$ cat src/rtl/gamepad_pmod_tx_pkg.sv
// Shared definitions for the gamepad Pmod transmitter: frame geometry,
// button bit positions, the absent-slot filler word and the FSM state type.
package gamepad_pkg;

  localparam int SLOT_BITS  = 12;
  localparam int FRAME_BITS = 24;

  // Bit positions inside one 12-bit controller word
  localparam int BTN_B      = 11;
  localparam int BTN_Y      = 10;
  localparam int BTN_SELECT = 9;
  localparam int BTN_START  = 8;
  localparam int BTN_UP     = 7;
  localparam int BTN_DOWN   = 6;
  localparam int BTN_LEFT   = 5;
  localparam int BTN_RIGHT  = 4;
  localparam int BTN_A      = 3;
  localparam int BTN_X      = 2;
  localparam int BTN_L      = 1;
  localparam int BTN_R      = 0;

  // An unpopulated slot reads all-ones; the decoder treats that as "no pad"
  localparam logic [SLOT_BITS-1:0] ABSENT_SLOT = 12'hFFF;

  typedef enum logic [2:0] {
    ST_IDLE,
    ST_LATCH,
    ST_SHIFT_LO,
    ST_SHIFT_HI,
    ST_DONE
  } tx_state_e;

  // Controller 2 occupies the upper half so it goes out first (MSB first)
  function automatic logic [FRAME_BITS-1:0] build_frame(
    input logic [SLOT_BITS-1:0] b1,
    input logic [SLOT_BITS-1:0] b2,
    input logic                 p1,
    input logic                 p2
  );
    logic [SLOT_BITS-1:0] hi;
    logic [SLOT_BITS-1:0] lo;
    hi = p2 ? b2 : ABSENT_SLOT;
    lo = p1 ? b1 : ABSENT_SLOT;
    return {hi, lo};
  endfunction

endpackage

$ cat src/rtl/gamepad_tx_phase_timer.sv
// Loadable down-counter shared by the latch, clock-low and clock-high phases.
// Loading N-1 makes tc_o assert in the N-th cycle after the load, so a phase
// that reloads on tc_o lasts exactly N cycles.
module gamepad_tx_phase_timer #(
  parameter int unsigned WIDTH = 4
) (
  input  logic             clk,
  input  logic             rst_n,
  input  logic             load_i,
  input  logic [WIDTH-1:0] load_val_i,
  output logic             tc_o
);

  logic [WIDTH-1:0] count_q;

  // Reload on request, otherwise count down and park at zero
  always_ff @(posedge clk or negedge rst_n) begin
    if (!rst_n) begin
      count_q <= '0;
    end else if (load_i) begin
      count_q <= load_val_i;
    end else if (count_q != '0) begin
      count_q <= count_q - 1'b1;
    end
  end

  assign tc_o = (count_q == '0);

endmodule

$ cat src/rtl/gamepad_pmod_tx.sv
// Transmit side of the SNES-style gamepad Pmod link (latch / clk / data).
// Snapshots two controller words on a start request and shifts them out as
// one 24-bit frame, MSB first, with the receiver sampling on pmod_clk rise.
//
// Build option: define GAMEPAD_TX_AUTO_EN to add a free-running frame timer
// that raises an internal start every FRAME_PERIOD cycles (start-to-start).
//
// state       | meaning
// ST_IDLE     | waiting for start; all strobes low
// ST_LATCH    | pmod_latch high for LATCH_CYCLES
// ST_SHIFT_LO | pmod_clk low for HALF_PERIOD, current bit on pmod_data
// ST_SHIFT_HI | pmod_clk high for HALF_PERIOD, same bit held
// ST_DONE     | one-cycle done pulse, start ignored
module gamepad_pmod_tx
  import gamepad_pkg::*;
#(
  parameter int unsigned HALF_PERIOD  = 4,
  parameter int unsigned LATCH_CYCLES = 8,
  parameter int unsigned FRAME_PERIOD = 1000
) (
  input  logic                 clk,
  input  logic                 rst_n,
  input  logic                 start,
  input  logic [SLOT_BITS-1:0] buttons1,
  input  logic [SLOT_BITS-1:0] buttons2,
  input  logic                 present1,
  input  logic                 present2,
  output logic                 pmod_latch,
  output logic                 pmod_clk,
  output logic                 pmod_data,
  output logic                 busy,
  output logic                 done
);

  localparam int unsigned PH_MAX = (HALF_PERIOD > LATCH_CYCLES) ? HALF_PERIOD : LATCH_CYCLES;
  localparam int unsigned PH_W   = (PH_MAX < 2) ? 1 : $clog2(PH_MAX);
  localparam logic [PH_W-1:0] LATCH_LOAD = PH_W'(LATCH_CYCLES - 1);
  localparam logic [PH_W-1:0] HALF_LOAD  = PH_W'(HALF_PERIOD - 1);
  localparam logic [4:0]      LAST_BIT   = 5'(FRAME_BITS - 1);

  if (HALF_PERIOD < 1 || LATCH_CYCLES < 1 || FRAME_PERIOD < 1) begin : g_bad_params
    $error("gamepad_pmod_tx: HALF_PERIOD, LATCH_CYCLES and FRAME_PERIOD must be >= 1");
  end

  tx_state_e             state_q;
  logic [FRAME_BITS-1:0] frame_q;
  logic [FRAME_BITS-1:0] frame_d;
  logic [4:0]            bit_cnt_q;
  logic                  latch_q;
  logic                  pclk_q;
  logic                  data_q;
  logic                  busy_q;
  logic                  done_q;

  logic                  start_req;
  logic                  ph_load;
  logic [PH_W-1:0]       ph_val;
  logic                  ph_tc;

  assign frame_d = build_frame(buttons1, buttons2, present1, present2);

`ifdef GAMEPAD_TX_AUTO_EN
  localparam int unsigned AUTO_W = (FRAME_PERIOD < 2) ? 1 : $clog2(FRAME_PERIOD);
  localparam logic [AUTO_W-1:0] AUTO_LAST = AUTO_W'(FRAME_PERIOD - 1);

  logic [AUTO_W-1:0] auto_cnt_q;
  logic              auto_tick;

  assign auto_tick = (auto_cnt_q == AUTO_LAST);

  // Free-running period counter; a tick that lands while busy is simply lost
  always_ff @(posedge clk or negedge rst_n) begin
    if (!rst_n) begin
      auto_cnt_q <= '0;
    end else if (auto_tick) begin
      auto_cnt_q <= '0;
    end else begin
      auto_cnt_q <= auto_cnt_q + 1'b1;
    end
  end

  assign start_req = start | auto_tick;
`else
  assign start_req = start;
`endif

  // Phase timer reload: every phase boundary restarts it with the next length
  always_comb begin
    ph_load = 1'b0;
    ph_val  = HALF_LOAD;
    case (state_q)
      ST_IDLE: begin
        if (start_req) begin
          ph_load = 1'b1;
          ph_val  = LATCH_LOAD;
        end
      end
      ST_LATCH, ST_SHIFT_LO: ph_load = ph_tc;
      ST_SHIFT_HI:           ph_load = ph_tc && (bit_cnt_q != LAST_BIT);
      default:               ph_load = 1'b0;
    endcase
  end

  gamepad_tx_phase_timer #(
    .WIDTH (PH_W)
  ) u_phase_timer (
    .clk        (clk),
    .rst_n      (rst_n),
    .load_i     (ph_load),
    .load_val_i (ph_val),
    .tc_o       (ph_tc)
  );

  // Frame sequencer with registered pin outputs and the shift register
  always_ff @(posedge clk or negedge rst_n) begin
    if (!rst_n) begin
      state_q   <= ST_IDLE;
      frame_q   <= '0;
      bit_cnt_q <= '0;
      latch_q   <= 1'b0;
      pclk_q    <= 1'b0;
      data_q    <= 1'b0;
      busy_q    <= 1'b0;
      done_q    <= 1'b0;
    end else begin
      done_q <= 1'b0;
      case (state_q)
        ST_IDLE: begin
          if (start_req) begin
            frame_q   <= frame_d;
            bit_cnt_q <= '0;
            latch_q   <= 1'b1;
            busy_q    <= 1'b1;
            state_q   <= ST_LATCH;
          end
        end
        ST_LATCH: begin
          if (ph_tc) begin
            latch_q <= 1'b0;
            data_q  <= frame_q[FRAME_BITS-1];
            frame_q <= {frame_q[FRAME_BITS-2:0], 1'b0};
            state_q <= ST_SHIFT_LO;
          end
        end
        ST_SHIFT_LO: begin
          if (ph_tc) begin
            pclk_q  <= 1'b1;
            state_q <= ST_SHIFT_HI;
          end
        end
        ST_SHIFT_HI: begin
          if (ph_tc) begin
            pclk_q <= 1'b0;
            if (bit_cnt_q == LAST_BIT) begin
              data_q  <= 1'b0;
              busy_q  <= 1'b0;
              done_q  <= 1'b1;
              state_q <= ST_DONE;
            end else begin
              bit_cnt_q <= bit_cnt_q + 1'b1;
              data_q    <= frame_q[FRAME_BITS-1];
              frame_q   <= {frame_q[FRAME_BITS-2:0], 1'b0};
              state_q   <= ST_SHIFT_LO;
            end
          end
        end
        ST_DONE: state_q <= ST_IDLE;
        default: state_q <= ST_IDLE;
      endcase
    end
  end

  assign pmod_latch = latch_q;
  assign pmod_clk   = pclk_q;
  assign pmod_data  = data_q;
  assign busy       = busy_q;
  assign done       = done_q;

endmodule

$ cat config.mk
export PLATFORM = asap7
export DESIGN_NAME = gamepad_pmod_tx
export DESIGN_NICKNAME = d
export VERILOG_FILES = /design/src/rtl/gamepad_pmod_tx_pkg.sv /design/src/rtl/gamepad_tx_phase_timer.sv /design/src/rtl/gamepad_pmod_tx.sv
export SDC_FILE = /design/constraint.sdc
export NUM_CORES = 1
export LEC_CHECK = 0
export ABC_AREA = 1
export BUFFER_PORTS_ARGS = -buffer_cell BUFx2_ASAP7_75t_R
export CAP_MARGIN = 20
export CORE_ASPECT_RATIO = 0.6
export CORE_UTILIZATION = 53
export CORNER = BC
export CTS_CLUSTER_DIAMETER = 25
export DETAILED_ROUTE_END_ITERATION = 12
export PLACE_DENSITY = 0.78
export SLEW_MARGIN = 40
export SYNTH_ARGS = -nofsm -noshare
export SYNTH_HDL_FRONTEND = slang
export SYNTH_SLANG_ARGS = --single-unit
$ cat constraint.sdc
# times in ps, capacitances in fF
create_clock -name clk -period 195 [get_ports clk]
set_input_delay 29.25 -clock clk [delete_from_list [all_inputs] [get_ports clk]]
set_output_delay 29.25 -clock clk [all_outputs]
set_load 1 [all_outputs]
==> Yosys cells after proc, flatten, opt, wreduce, memory -nomap -nowiden <==
Cells that the tools add are included.
{ "word_totals": {"in_bits": 29, "output_inout_bits": 5, "register_bits": 40, "elab_cells": 78} }
{ "classes": {"n_mux": 38, "n_reduce_logical": 18, "add_sub_neg": 2, "n_eq_ne": 11} }
{ "ops": {"columns": ["op", "count"], "rows": [
  ["$mux 24", 4],
  ["$pmux 24 s3", 1],
  ["$mux 3", 9],
  ["$mux 12", 2],
  ["$mux 5", 3],
  ["$mux 1", 12],
  ["$ne 2x2->1 const B", 6],
  ["$pmux 3 s4", 1],
  ["$reduce_and 4->1", 3],
  ["$pmux 5 s2", 1],
  ["$reduce_bool 2->1", 5],
  ["$reduce_and 3->1", 3],
  ["$pmux 1 s2", 4],
  ["$eq 3x2->1 const B", 2],
  ["$logic_not 3->1", 2],
  ["$reduce_bool 3->1", 2],
  ["$add 5x1->5 const B", 1],
  ["$eq 5x5->1 const B", 1],
  ["$ne 5x5->1 const B", 1],
  ["$reduce_and 5->1", 1],
  ["$eq 3x1->1 const B", 1],
  ["$pmux 1 s3", 1],
  ["$sub 3x1->3 const B", 1],
  ["$reduce_or 2->1", 1],
  ["$logic_and 1x1->1", 1]
]} }

==> Logic depth before layout (Yosys ltp) <==
Gate-level depths: netlist (run 1).
{ "logic_depth": {"depth_word": 4, "ltp_mapped": 9, "depth_no_buf": 8} }

==> Modules after synthesis <==
From an unflattened synthesis (run 1), not the netlist that was laid out.
{ "unflattened": {"hier_cells": 318, "hier_area_um2": 40.926} }
{ "by_module_without_submodules": {"columns": ["mod", "area_per_inst_um2", "n_inst", "cells_per_inst", "seq_area_each_um2"], "rows": [
  ["gamepad_pmod_tx", 38.170, 1, 298, 14.026],
  ["gamepad_tx_phase_timer", 2.756, 1, 20, 1.137]
]} }

==> Worst setup path after synthesis (run 1) <==
Ideal clock, no wire load.
{ "synth_path": {"path_type": "register -> register", "startpoint": "register state_q[2]", "endpoint": "register frame_q[0]", "path_stages_with_launch": 8, "synth_period_minus_slack_ps": 195.4, "path_slack_ps": -0.4, "t_arrival_ps": 180.4, "setup_ps": 15.0, "t_required_ps": 180.0, "n_path_buf": 2, "path_cell_list": "DFFASRHQNx1 NAND2x2 NOR2x2 AOI22x1 NAND2x2 BUFx12f BUFx12f OAI21x1"} }
{ "synth_via": {"elab_chain_len": 3, "elab_cells_between_ends": 10, "classes_between": "6 x eq/ne; 1 x mux; 3 x reduce/logical"} }
{ "synth_rtl": {"columns": ["item", "line_no", "rtl"], "rows": [
  ["from (decl)", "gamepad_pmod_tx.sv:45", "tx_state_e state_q;"],
  ["from (signal assigned)", "gamepad_pmod_tx.sv:117", "state_q <= ST_IDLE;"],
  ["from (signal assigned)", "gamepad_pmod_tx.sv:134", "state_q <= ST_LATCH;"],
  ["from (signal assigned)", "gamepad_pmod_tx.sv:142", "state_q <= ST_SHIFT_LO;"],
  ["$eq 3x2->1 (tied with other cells)", "gamepad_pmod_tx.sv:127", "case (state_q)"],
  ["$ne 2x2->1 (no source line) or $reduce_bool 3->1 (tied branches)", null, null],
  ["$reduce_and 5->1 (no source line)", null, null],
  ["to (signal assigned)", "gamepad_pmod_tx.sv:130", "frame_q <= frame_d;"],
  ["to (signal assigned)", "gamepad_pmod_tx.sv:141", "frame_q <= {frame_q[FRAME_BITS-2:0], 1'b0};"],
  ["to (signal assigned)", "gamepad_pmod_tx.sv:162", "frame_q <= {frame_q[FRAME_BITS-2:0], 1'b0};"],
  ["to (decl)", "gamepad_pmod_tx.sv:46", "logic [FRAME_BITS-1:0] frame_q;"]
]} }
Several ways; a longest one is shown, not always the timed one.
A chain may end at the register's enable or synchronous reset.

==> Final worst setup path (run 1) <==
{ "layout_path": {"startpoint": "register bit_cnt_q[3]", "endpoint": "register frame_q[9]"} }
{ "layout_via": {"elab_chain_len": 3} }
{ "layout_rtl": {"columns": ["item", "line_no", "rtl"], "rows": [
  ["from (decl)", "gamepad_pmod_tx.sv:48", "logic [4:0] bit_cnt_q;"],
  ["from (signal assigned)", "gamepad_pmod_tx.sv:160", "bit_cnt_q <= bit_cnt_q + 1'b1;"],
  ["$eq 5x5->1", "gamepad_pmod_tx.sv:154", "if (bit_cnt_q == LAST_BIT) begin"],
  ["$ne 2x2->1 (no source line)", null, null],
  ["$reduce_and 5->1 (no source line)", null, null]
]} }
No other way between the ends.

==> flow_metrics.tcl, run 1 <==
set metrics [dict create \
    fmax_mhz 5200 \
    slew-limit-headroom_pct 59.1 \
    vias 2627 \
    worst-setup-path-type "register to register" \
    gp_congestion 0.535 \
    clockBufferDepth 2 \
    start_util_pct 56.3 \
    worst_pin_slew_ps 131 \
    synth_top_cell_by_area "DFFASRHQNx1" \
    drc 0 \
    insertedDiodeCount 0 \
    grt.overflow.total 0 \
    p_total_mw 2.05 \
    use_m3_pct 12.5 \
    die_height_microns 8.56 \
    synth_area_sq_um 38.0 \
    yosysWarnings 1 \
    end_kind "register" \
    max_stage_delay_ps 51 \
    dp_slack_ps 1.05 \
    final_layout_size_suffix_gt1_share_pct 27.0 \
    cts_hold_buf 0 \
    cts_tree "built" \
    yosysSeqAreaShare_pct 39.9 \
    whs_ps 9.11 \
    synth_area_leaders "DFFASRHQNx1 40%, OAI21x1 12%, NAND2x1 9.4%" \
    synth.top_cell.area_share_pct 39.9 \
    slowest_stage "DFFASRHQNx1" \
    clkSlewWorstSetupHoldPaths_ps 16 \
    synth.distinct_cells 28 \
    layout_commonest_cell "INVx1" \
    synth-compound-area-share_pct 27.9 \
    powerDensity_nw_per_um2 46300 \
    dpl.hpwl_microns 490 \
    place_area_sq_um 43.1 \
    final_cell_mix "66 x INVx1, 40 x NAND2x1, 40 x DFFASRHQNx1, 40 x TIEHIx1, 38 x OAI21x1" \
    grt_max_degree 41 \
    vdd_drop_max_v 0.0227 \
    worstPathMaxFanout 24 \
    finalWirelength_microns 644 \
    cts.sinks 40 \
    first_pass_iters 3 \
    synth_comb_area_leader "compound AO/OA/AOI/OAI gates" \
    worst_ep_required_time_ps 223 \
    hold_viol_final 0 \
    drtIter0Drc 68 \
    yosys.area_share.simple_pct 18.0 \
    slew_violations 0 \
    postSynthAreaPerCell_sq_um 0.129 \
    status "finished clean" \
    port_buffers 33 \
    clk_latency_ps 42 \
    yosys.area_share.adder_pct 0 \
    grt_util_m2_pct 19.8 \
    final_antenna_net_count 0 \
    rsz0062_at_grt "yes" \
    synth_xor_xnor_area_share_pct 0.845 \
    grt_pass1_vias 2452 \
    crit_arrival_ps 220 \
    worst_slack_ps 2.76 \
    hp-class "primary input to register" \
    root_buffer "BUFx4" \
    htreeDepth 2 \
    cp-start-kind "register" \
    grt.total_usage_pct 7.55 \
    syn_inst 294 \
    busiest_layer "M2" \
    cap_violations 0 \
    wire_per_inst_microns 1.52 \
    finalCritPeriodShare_pct 98.6 \
    crit_chain "INVx2, NOR2x1, INVx1, OAI21x1, NAND2x2, NAND2x2, BUFx6f, NAND2x1, OAI21x1" \
    core_sq_um 67.4 \
    die_w_microns 12.9 \
    cts_buffers 5 \
    finalClockSkew_ps 2.63 \
    vias_per_cell 6.20 \
    num_io_pins 34 \
    placementRows 23 \
    setup_viol 0 \
    nets 409 \
    grt_use_m4_pct 2.69 \
    areaGrowthSynthToFinish_pct 16.5 \
    grt_pass1_wl_microns 1100 \
    dieArea_sq_um 111 \
    final_area_sq_um 44.2 \
    final.min_clock_period_ps 192 \
    ys_ff_latch 40 \
    leakage_nw 21.0 \
]
sequential cells by signal (all words and copies together) (netlist names):
name / flops
pmod_clk: 1
frame_q: 24
busy: 1
u_phase_timer.count_q: 3
pmod_latch: 1
bit_cnt_q: 5
done: 1
pmod_data: 1
state_q: 3
final timing paths:
check / from / to / slack, ps / depth (start not counted)
max in group asynchronous: rst_n / bit_cnt_q[4] / 159 / 1
setup reg to reg: bit_cnt_q[3] / frame_q[9] / 3 / 9
hold / removal: buttons1[0] / frame_q[0] / 9 / 4
setup / recovery: bit_cnt_q[3] / frame_q[9] / 3 / 9
hold reg to reg: pmod_data / pmod_data / 41 / 1
min in group asynchronous: rst_n / u_phase_timer.count_q[2] / 10 / 1
power breakdown:
group	internal, mW	switching, mW	total [mW]
combinational	0.553	0.767	1.32
clock	0.0619	0.0897	0.152
sequential	0.485	0.0931	0.578
total	1.10	0.949	2.05
worst max-delay path: cells and delay by family (launching register included):
family	cells	cell delay [ps]
AO/OA/AOI/OAI	2	25
buffers and inverters	3	48
flip-flops	1	51
AND/OR/NAND/NOR	4	47
kinds of logic (layout without fill, tap and decap cells):
group / count (synthesis) / in the layout
AND/OR/NAND/NOR: 66 / 66
other: 1 / 40
flip-flops: 40 / 40
XOR/XNOR: 2 / 2
buffers and inverters: 85 / 130
AO/OA/AOI/OAI: 100 / 100
cells in the mapped netlist:
master,number
NOR2x2,3
OA21x2,24
BUFx4f,2
XOR2x2,1
NAND3x1,3
BUFx2,6
OAI22x1,2
AO22x1,1
DFFASRHQNx1,40
AO21x1,29
AND3x1,1
NAND2x1,41
BUFx12f,3
BUFx6f,2
OR4x1,1
AND2x2,2
INVx1,67
INVx2,4
OAI21x1,38
NAND2x2,4
AOI22x1,2
NAND3x2,1
TIEHIx1,1
NOR3x2,1
NOR2x1,9
AOI21x1,4
INVx5,1
XNOR2x2,1
area by class of cell:
class | count | area [sq um]
Multi-Input combinational cell | 168 | 17.8
Clock buffer | 5 | 0.510
Fill cell | 390 | 23.2
Inverter | 72 | 3.28
Sequential cell | 40 | 15.2
Timing Repair Buffer | 53 | 4.39
Tie cell | 40 | 1.75
Tap cell | 46 | 1.34
what timing repair did:
item,4_1_cts,5_1_grt
gates resized for setup,0,3
setup endpoints to repair,15,24
setup buffers,1,4
pin swaps,0,1
routing by layer:
metal | share of wire [%] | vias to the layer above | routed length (microns)
M1 | - | 1035 | -
M2 | 41 | 1392 | 262
M3 | 43 | 171 | 278
M4 | 12 | 29 | 77
M5 | 3.9 | 0 | 25
M6 | 0 | 0 | 0
M7 | 0 | - | 0
per-stage QoR:
step                TNS (ps)  util [%]  instances
finish                     0      65.6        424
floorplan                  0         -        333
global placement           0      63.9        414
CTS                        0      64.9        420
global route           -15.4      65.6        424
detailed placement         0      63.9        414
No activity file was read; power rests on OpenSTA's default activity.
==> inputs of run 2 (changes only) <==
- ABC_AREA: 1 -> unset
- CORE_MARGIN: unset -> 1
- CORE_UTILIZATION: 53 -> 52
- PLACE_DENSITY: 0.78 -> 0.77
- SLEW_MARGIN: 40 -> 20
==> run 2 against run 1 <==
Compared with the run above: hold slack worse by 4.3 ps; sequential power is 4.3% higher; clock skew is 1.9 ps higher; critical path depth down 3.
==> flow_metrics.tcl, run 2 <==
set metrics [dict create \
    status "finished clean" \
    finalClockSkew_ps 4.49 \
    setup_viol 0 \
    final_cell_mix "40 x DFFASRHQNx1, 40 x TIEHIx1, 38 x BUFx2, 36 x INVx1, 30 x NOR2x1" \
    tns_ps 0 \
    gp_congestion 0.526 \
    timing.rr.end "frame_q[17]" \
    final.min_clock_period_ps 191 \
    grt_pass1_vias 2248 \
    dieArea_sq_um 99.6 \
    worst_ep_required_time_ps 225 \
    power_frac_clock_pct 10.3 \
    grt.total_usage_pct 8.16 \
    stdcell_count 384 \
    slowest_stage "DFFASRHQNx1" \
    fmax_mhz 5230 \
    hold_viol_final 0 \
    leakage_nw 21.1 \
    place_area_sq_um 39.4 \
    p_seq_share_pct 35.0 \
    cts.sinks 40 \
    synth_most_common_cell "DFFASRHQNx1" \
    syn_inst 243 \
    placementRows 22 \
    p_total_mw 1.72 \
    areaGrowthSynthToFinish_pct 23.7 \
    fill_cells 358 \
    dpl.hpwl_microns 460 \
    port_buffers 33 \
    cts_tree "built" \
    synth.distinct_cells 25 \
    r2r_slack_ps 4 \
    core_sq_um 60.6 \
    intPower_mw 1.06 \
    die_w_microns 12.2 \
    worst_pin_slew_ps 144 \
    worst_slack_ps 3.84 \
    powerDensity_nw_per_um2 42600 \
    drc 0 \
    ys_top_cells_by_count "40 x DFFASRHQNx1, 36 x INVx1, 30 x NOR2x1" \
    regMostFlops "frame_q" \
    slew_violations 0 \
    crit_chain "OR3x1, OR4x1, AO21x2, BUFx6f, NOR2x1, AO21x1" \
    async_flop_share_pct 100 \
    crit_start "bit_cnt_q[2]" \
    vdd_drop_max_v 0.0169 \
    wire_per_inst_microns 1.66 \
    grt_pass1_wl_microns 1050 \
    start_util_pct 53.9 \
    slew-limit-headroom_pct 54.9 \
    max_stage_delay_ps 48 \
    synth.top_cell.area_share_pct 46.4 \
    ys_ff_latch 40 \
    synth_area_sq_um 32.7 \
    nets 368 \
    clk_latency_ps 41 \
    dp_slack_ps -4.51 \
    worstReg2RegStart "bit_cnt_q[2]" \
    dp.cells 373 \
    postSynthAreaPerCell_sq_um 0.134 \
    finalWirelength_microns 639 \
    htreeDepth 2 \
    ys.flop_type "DFFASRHQNx1" \
    drtIter0Drc 57 \
    swShare_pct 38.4 \
    root_buffer "BUFx2" \
    rsz0062_at_grt "yes" \
    vias 2513 \
    cap_violations 0 \
    vias_per_cell 6.54 \
    worstPathMaxFanout 15 \
    first_pass_iters 4 \
    grt_max_degree 41 \
    crit_arrival_ps 221 \
    whs_ps 4.85 \
    insertedDiodeCount 0 \
    rr_worst_depth 6 \
    clockBufferDepth 2 \
    utilization_pct 66.7 \
    final_layout_size_suffix_gt1_share_pct 32.4 \
    p_comb_share_pct 54.6 \
    die_height_microns 8.14 \
    largest_reg_flops 24 \
    p_switching_mw 0.661 \
    worst-setup-path-type "register to register" \
    cp-start-kind "register" \
    clkSlewWorstSetupHoldPaths_ps 29 \
    final_area_sq_um 40.4 \
    yosysSeqAreaShare_pct 46.4 \
    cp-endpoint "frame_q[17]" \
    hp-class "primary input to async pin" \
    grt.overflow.total 0 \
    end_kind "register" \
    cts_buffers 5 \
    final_antenna_net_count 0 \
    num_io_pins 34 \
    cts_hold_buf 0 \
    yosysWarnings 1 \
    synth_top_cell_by_area "DFFASRHQNx1" \
    finalCritPeriodShare_pct 98.0 \
    reg.largest.list "frame_q (24), bit_cnt_q (5)" \
    synth_area_leaders "DFFASRHQNx1 46%, NOR2x1 8.0%, AND3x1 5.4%" \
]
## run 2: critical path, delay by kind of cell (launching register included)
kind,cells,cell delay [ps]
and+or+nand+nor,3,67
DFF,1,48
AOI/OAI and AO/OA,2,41
buffers and inverters,1,21
## run 2: how the worst min path moves through the flow
stage | endpoint | slack [ps] | cells after the start
after CTS | frame_q[1] | 9 | 1
after global routing | frame_q[1] | 9 | 1
final | frame_q[2] | 5 | 1
after floorplan | bit_cnt_q[0] | 12 | 0
after detailed placement | pmod_data | 39 | 1
after global placement | pmod_data | 39 | 1
## run 2: power by group through the flow
stage | clock network, mW | registers [mW] | logic, mW
after floorplan | 0 | 0.620 | 0.754
after global placement | 0 | 0.610 | 0.910
after detailed placement | 0 | 0.611 | 0.928
after CTS | 0.178 | 0.603 | 0.933
after global routing | 0.186 | 0.610 | 0.981
final | 0.178 | 0.603 | 0.940
## run 2: cell families (layout without fill, tap and decap cells)
family | Yosys count | in the layout | synth area share (%)
buffers and inverters | 49 | 105 | 8.39
AO/OA/AOI/OAI | 60 | 62 | 19.6
other | 1 | 40 | 0.134
flip-flops | 40 | 40 | 46.4
AND/OR/NAND/NOR | 92 | 92 | 25.0
XOR/XNOR | 1 | 1 | 0.491
## run 2: repair_timing
item | 4_1_cts | 5_1_grt
gates cloned | 1 | 1
setup endpoints to repair | 24 | 13
pin swaps | 1 | 1
resized for setup | 1 | 0
setup buffers | 0 | 1
## run 2: area by class of cell
cell class	count	area (sq um)	area share, %
flip-flops and latches	40	15.2	37.5
multi-input cells	155	14.9	36.9
repair buffers	61	5.03	12.4
tie cells	40	1.75	4.33
inverters	36	1.57	3.89
well taps	44	1.28	3.17
clock buffers	6	0.539	1.33
clock inverters	2	0.175	0.433
## run 2: layer usage
| layer | up-vias | share of wire (%) | routed length (microns) | global-route usage [%] |
|---|---|---|---|---|
| M5 | 0 | 3.0 | 19 | 2.42 |
| M6 | 0 | 0 | 0 | 0 |
| M1 | 957 | - | - | - |
| M3 | 152 | 44 | 283 | 13.9 |
| M4 | 33 | 11 | 70 | 2.68 |
| M2 | 1371 | 42 | 266 | 21.4 |
| M7 | - | 0 | 0 | 0 |
==> inputs of run 3 (changes only) <==
- CORE_UTILIZATION: 52 -> 45
- CTS_BUF_LIST: unset -> BUFx2_ASAP7_75t_R
- GPL_TIMING_DRIVEN: unset -> 1
- PLACE_DENSITY: 0.77 -> 0.69
==> run 3 against run 2 <==
Compared with the run above: clock power is 16% lower; via count is 4.9% lower; highest routed layer unchanged; die area is 12% higher; total power is 0.14% higher; largest power group unchanged.
==> flow_metrics.tcl, run 3 (synthesis results as in run 2) <==
set metrics [dict create \
    status "finished clean" \
    slew-limit-headroom_pct 55.5 \
    placementRows 24 \
    grt.total_usage_pct 7.39 \
    top_layer_used "M5" \
    cts_buffers 5 \
    clockBufferDepth 2 \
    drc 0 \
    clkSlewWorstSetupHoldPaths_ps 26 \
    fmax_mhz 5220 \
    final_antenna_net_count 0 \
    first_pass_iters 3 \
    wl_m2_microns 279 \
    worst-setup-path-type "register to register" \
    htreeDepth 2 \
    worstPathMaxFanout 15 \
    finalWirelength_microns 636 \
    hp-class "primary input to async pin" \
    dp_slack_ps 8.95 \
    root_buffer "BUFx2" \
    drtIter0Drc 85 \
    wl_m4_microns 70 \
    port_buffers 33 \
    p_comb_share_pct 56.3 \
    end_kind "register" \
    finalClockSkew_ps 3.13 \
    layout_commonest_cell "BUFx2" \
    dp.cells 375 \
    path_delay_family "simple AND/OR/NAND/NOR gates" \
    rsz0062_at_grt "no" \
    slowest_stage "DFFASRHQNx1" \
    worst_pin_slew_ps 142 \
    setup_viol 0 \
    worstReg2RegStart "bit_cnt_q[1]" \
    max_stage_delay_ps 47 \
    crit_buf_inv 1 \
    timing.rr.end "frame_q[2]" \
    stdcell_count 387 \
    final_cell_mix "41 x BUFx2, 40 x DFFASRHQNx1, 40 x TIEHIx1, 36 x INVx1, 30 x NOR2x1" \
    utilization_pct 57.3 \
    whs_ps 8.68 \
    final_layout_size_suffix_gt1_share_pct 32.4 \
    intPower_mw 1.07 \
    cp-start-kind "register" \
    vias_per_cell 6.17 \
    grt_pass1_vias 2294 \
    p_seq_share_pct 35.0 \
    num_io_pins 34 \
    die_w_microns 13 \
    regMostFlops "frame_q" \
    worst_slack_ps 3.43 \
    wire_per_inst_microns 1.64 \
    dpl.hpwl_microns 460 \
    slew_violations 0 \
    core_sq_um 71.0 \
    start_util_pct 46.0 \
    finalCritPeriodShare_pct 98.2 \
    vdd_drop_max_v 0.0134 \
    r2r_slack_ps 3 \
    final.min_clock_period_ps 192 \
    cts.sinks 40 \
    vias 2389 \
    powerDensity_nw_per_um2 42300 \
    worst_ep_required_time_ps 233 \
    hold_viol_final 0 \
    largest_reg_flops 24 \
    grt.overflow.total 0 \
    rr_worst_depth 6 \
    reg.largest.list "frame_q (24), bit_cnt_q (5)" \
    crit_chain "OR3x1, OR4x1, AO21x2, BUFx6f, OA211x2, OR2x2" \
    nets 367 \
    leakage_nw 21.4 \
    crit_arrival_ps 229 \
    final_area_sq_um 40.7 \
    insertedDiodeCount 0 \
    power_frac_clock_pct 8.6 \
    dieArea_sq_um 112 \
    grt_pass1_wl_microns 1070 \
    clk_latency_ps 39 \
    grt_max_degree 41 \
    cap_violations 0 \
    areaGrowthSynthToFinish_pct 24.5 \
    die_height_microns 8.60 \
    wl_m3_microns 264 \
    p_switching_mw 0.653 \
    cts_tree "built" \
    place_area_sq_um 39.6 \
    swShare_pct 37.9 \
    gp_congestion 0.538 \
]
run 3: worst max path at each step:
stage / from / end / slack [ps] / cells after the start
2_1_floorplan: bit_cnt_q[0] / frame_q[11] / -4 / 7
3_3_place_gp: bit_cnt_q[0] / frame_q[17] / 10 / 7
3_5_place_dp: bit_cnt_q[1] / frame_q[13] / 9 / 7
4_1_cts: bit_cnt_q[1] / frame_q[13] / 4 / 7
5_1_grt: bit_cnt_q[1] / frame_q[11] / 0.2 / 7
6_report: bit_cnt_q[1] / frame_q[2] / 3 / 6
run 3: cell type report:
cell class                 instances  area (sq um)
inverter                          36          1.57
sequential                        40          15.2
tap                               48          1.40
clock buffer                       7         0.510
fill                             383          30.3
timing repair buffer              62          5.51
tie                               40          1.75
clock inverter                     1        0.0583
multi-input combinational        153          14.7
run 3: metrics by stage:
step / power (mW) / TNS [ps]
floorplan: 1.37 / -45.7
global placement: 1.53 / 0
detailed placement: 1.55 / 0
CTS: 1.69 / 0
global route: 1.79 / 0
finish: 1.72 / 0
run 3: power by group through the flow:
stage	Clock [mW]	Combinational (mW)	Sequential (mW)
2_1_floorplan	0	0.754	0.620
3_3_place_gp	0	0.922	0.613
3_5_place_dp	0	0.933	0.613
4_1_cts	0.153	0.935	0.604
5_1_grt	0.163	1.02	0.612
6_report	0.149	0.970	0.604
run 3: routing by layer:
| metal | up-vias | global-route usage (%) |
|---|---|---|
| M6 | 0 | 0 |
| M4 | 23 | 2.51 |
| M3 | 144 | 11.6 |
| M7 | - | 0 |
| M2 | 1271 | 20.2 |
| M5 | 0 | 2.40 |
| M1 | 951 | - |
run 3: worst register-to-register path, stage delays in order, from the launching register on:
cell	delay, ps
DFFASRHQNx1	47
OR3x1	26
OR4x1	27
AO21x2	24
BUFx6f	19
OA211x2	31
OR2x2	16
run 3: what timing repair did:
item | CTS | global route
gates resized for setup | 0 | 2
setup endpoints to repair | 0 | 11
hold buffers | 0 | 0
setup buffers | 0 | 3
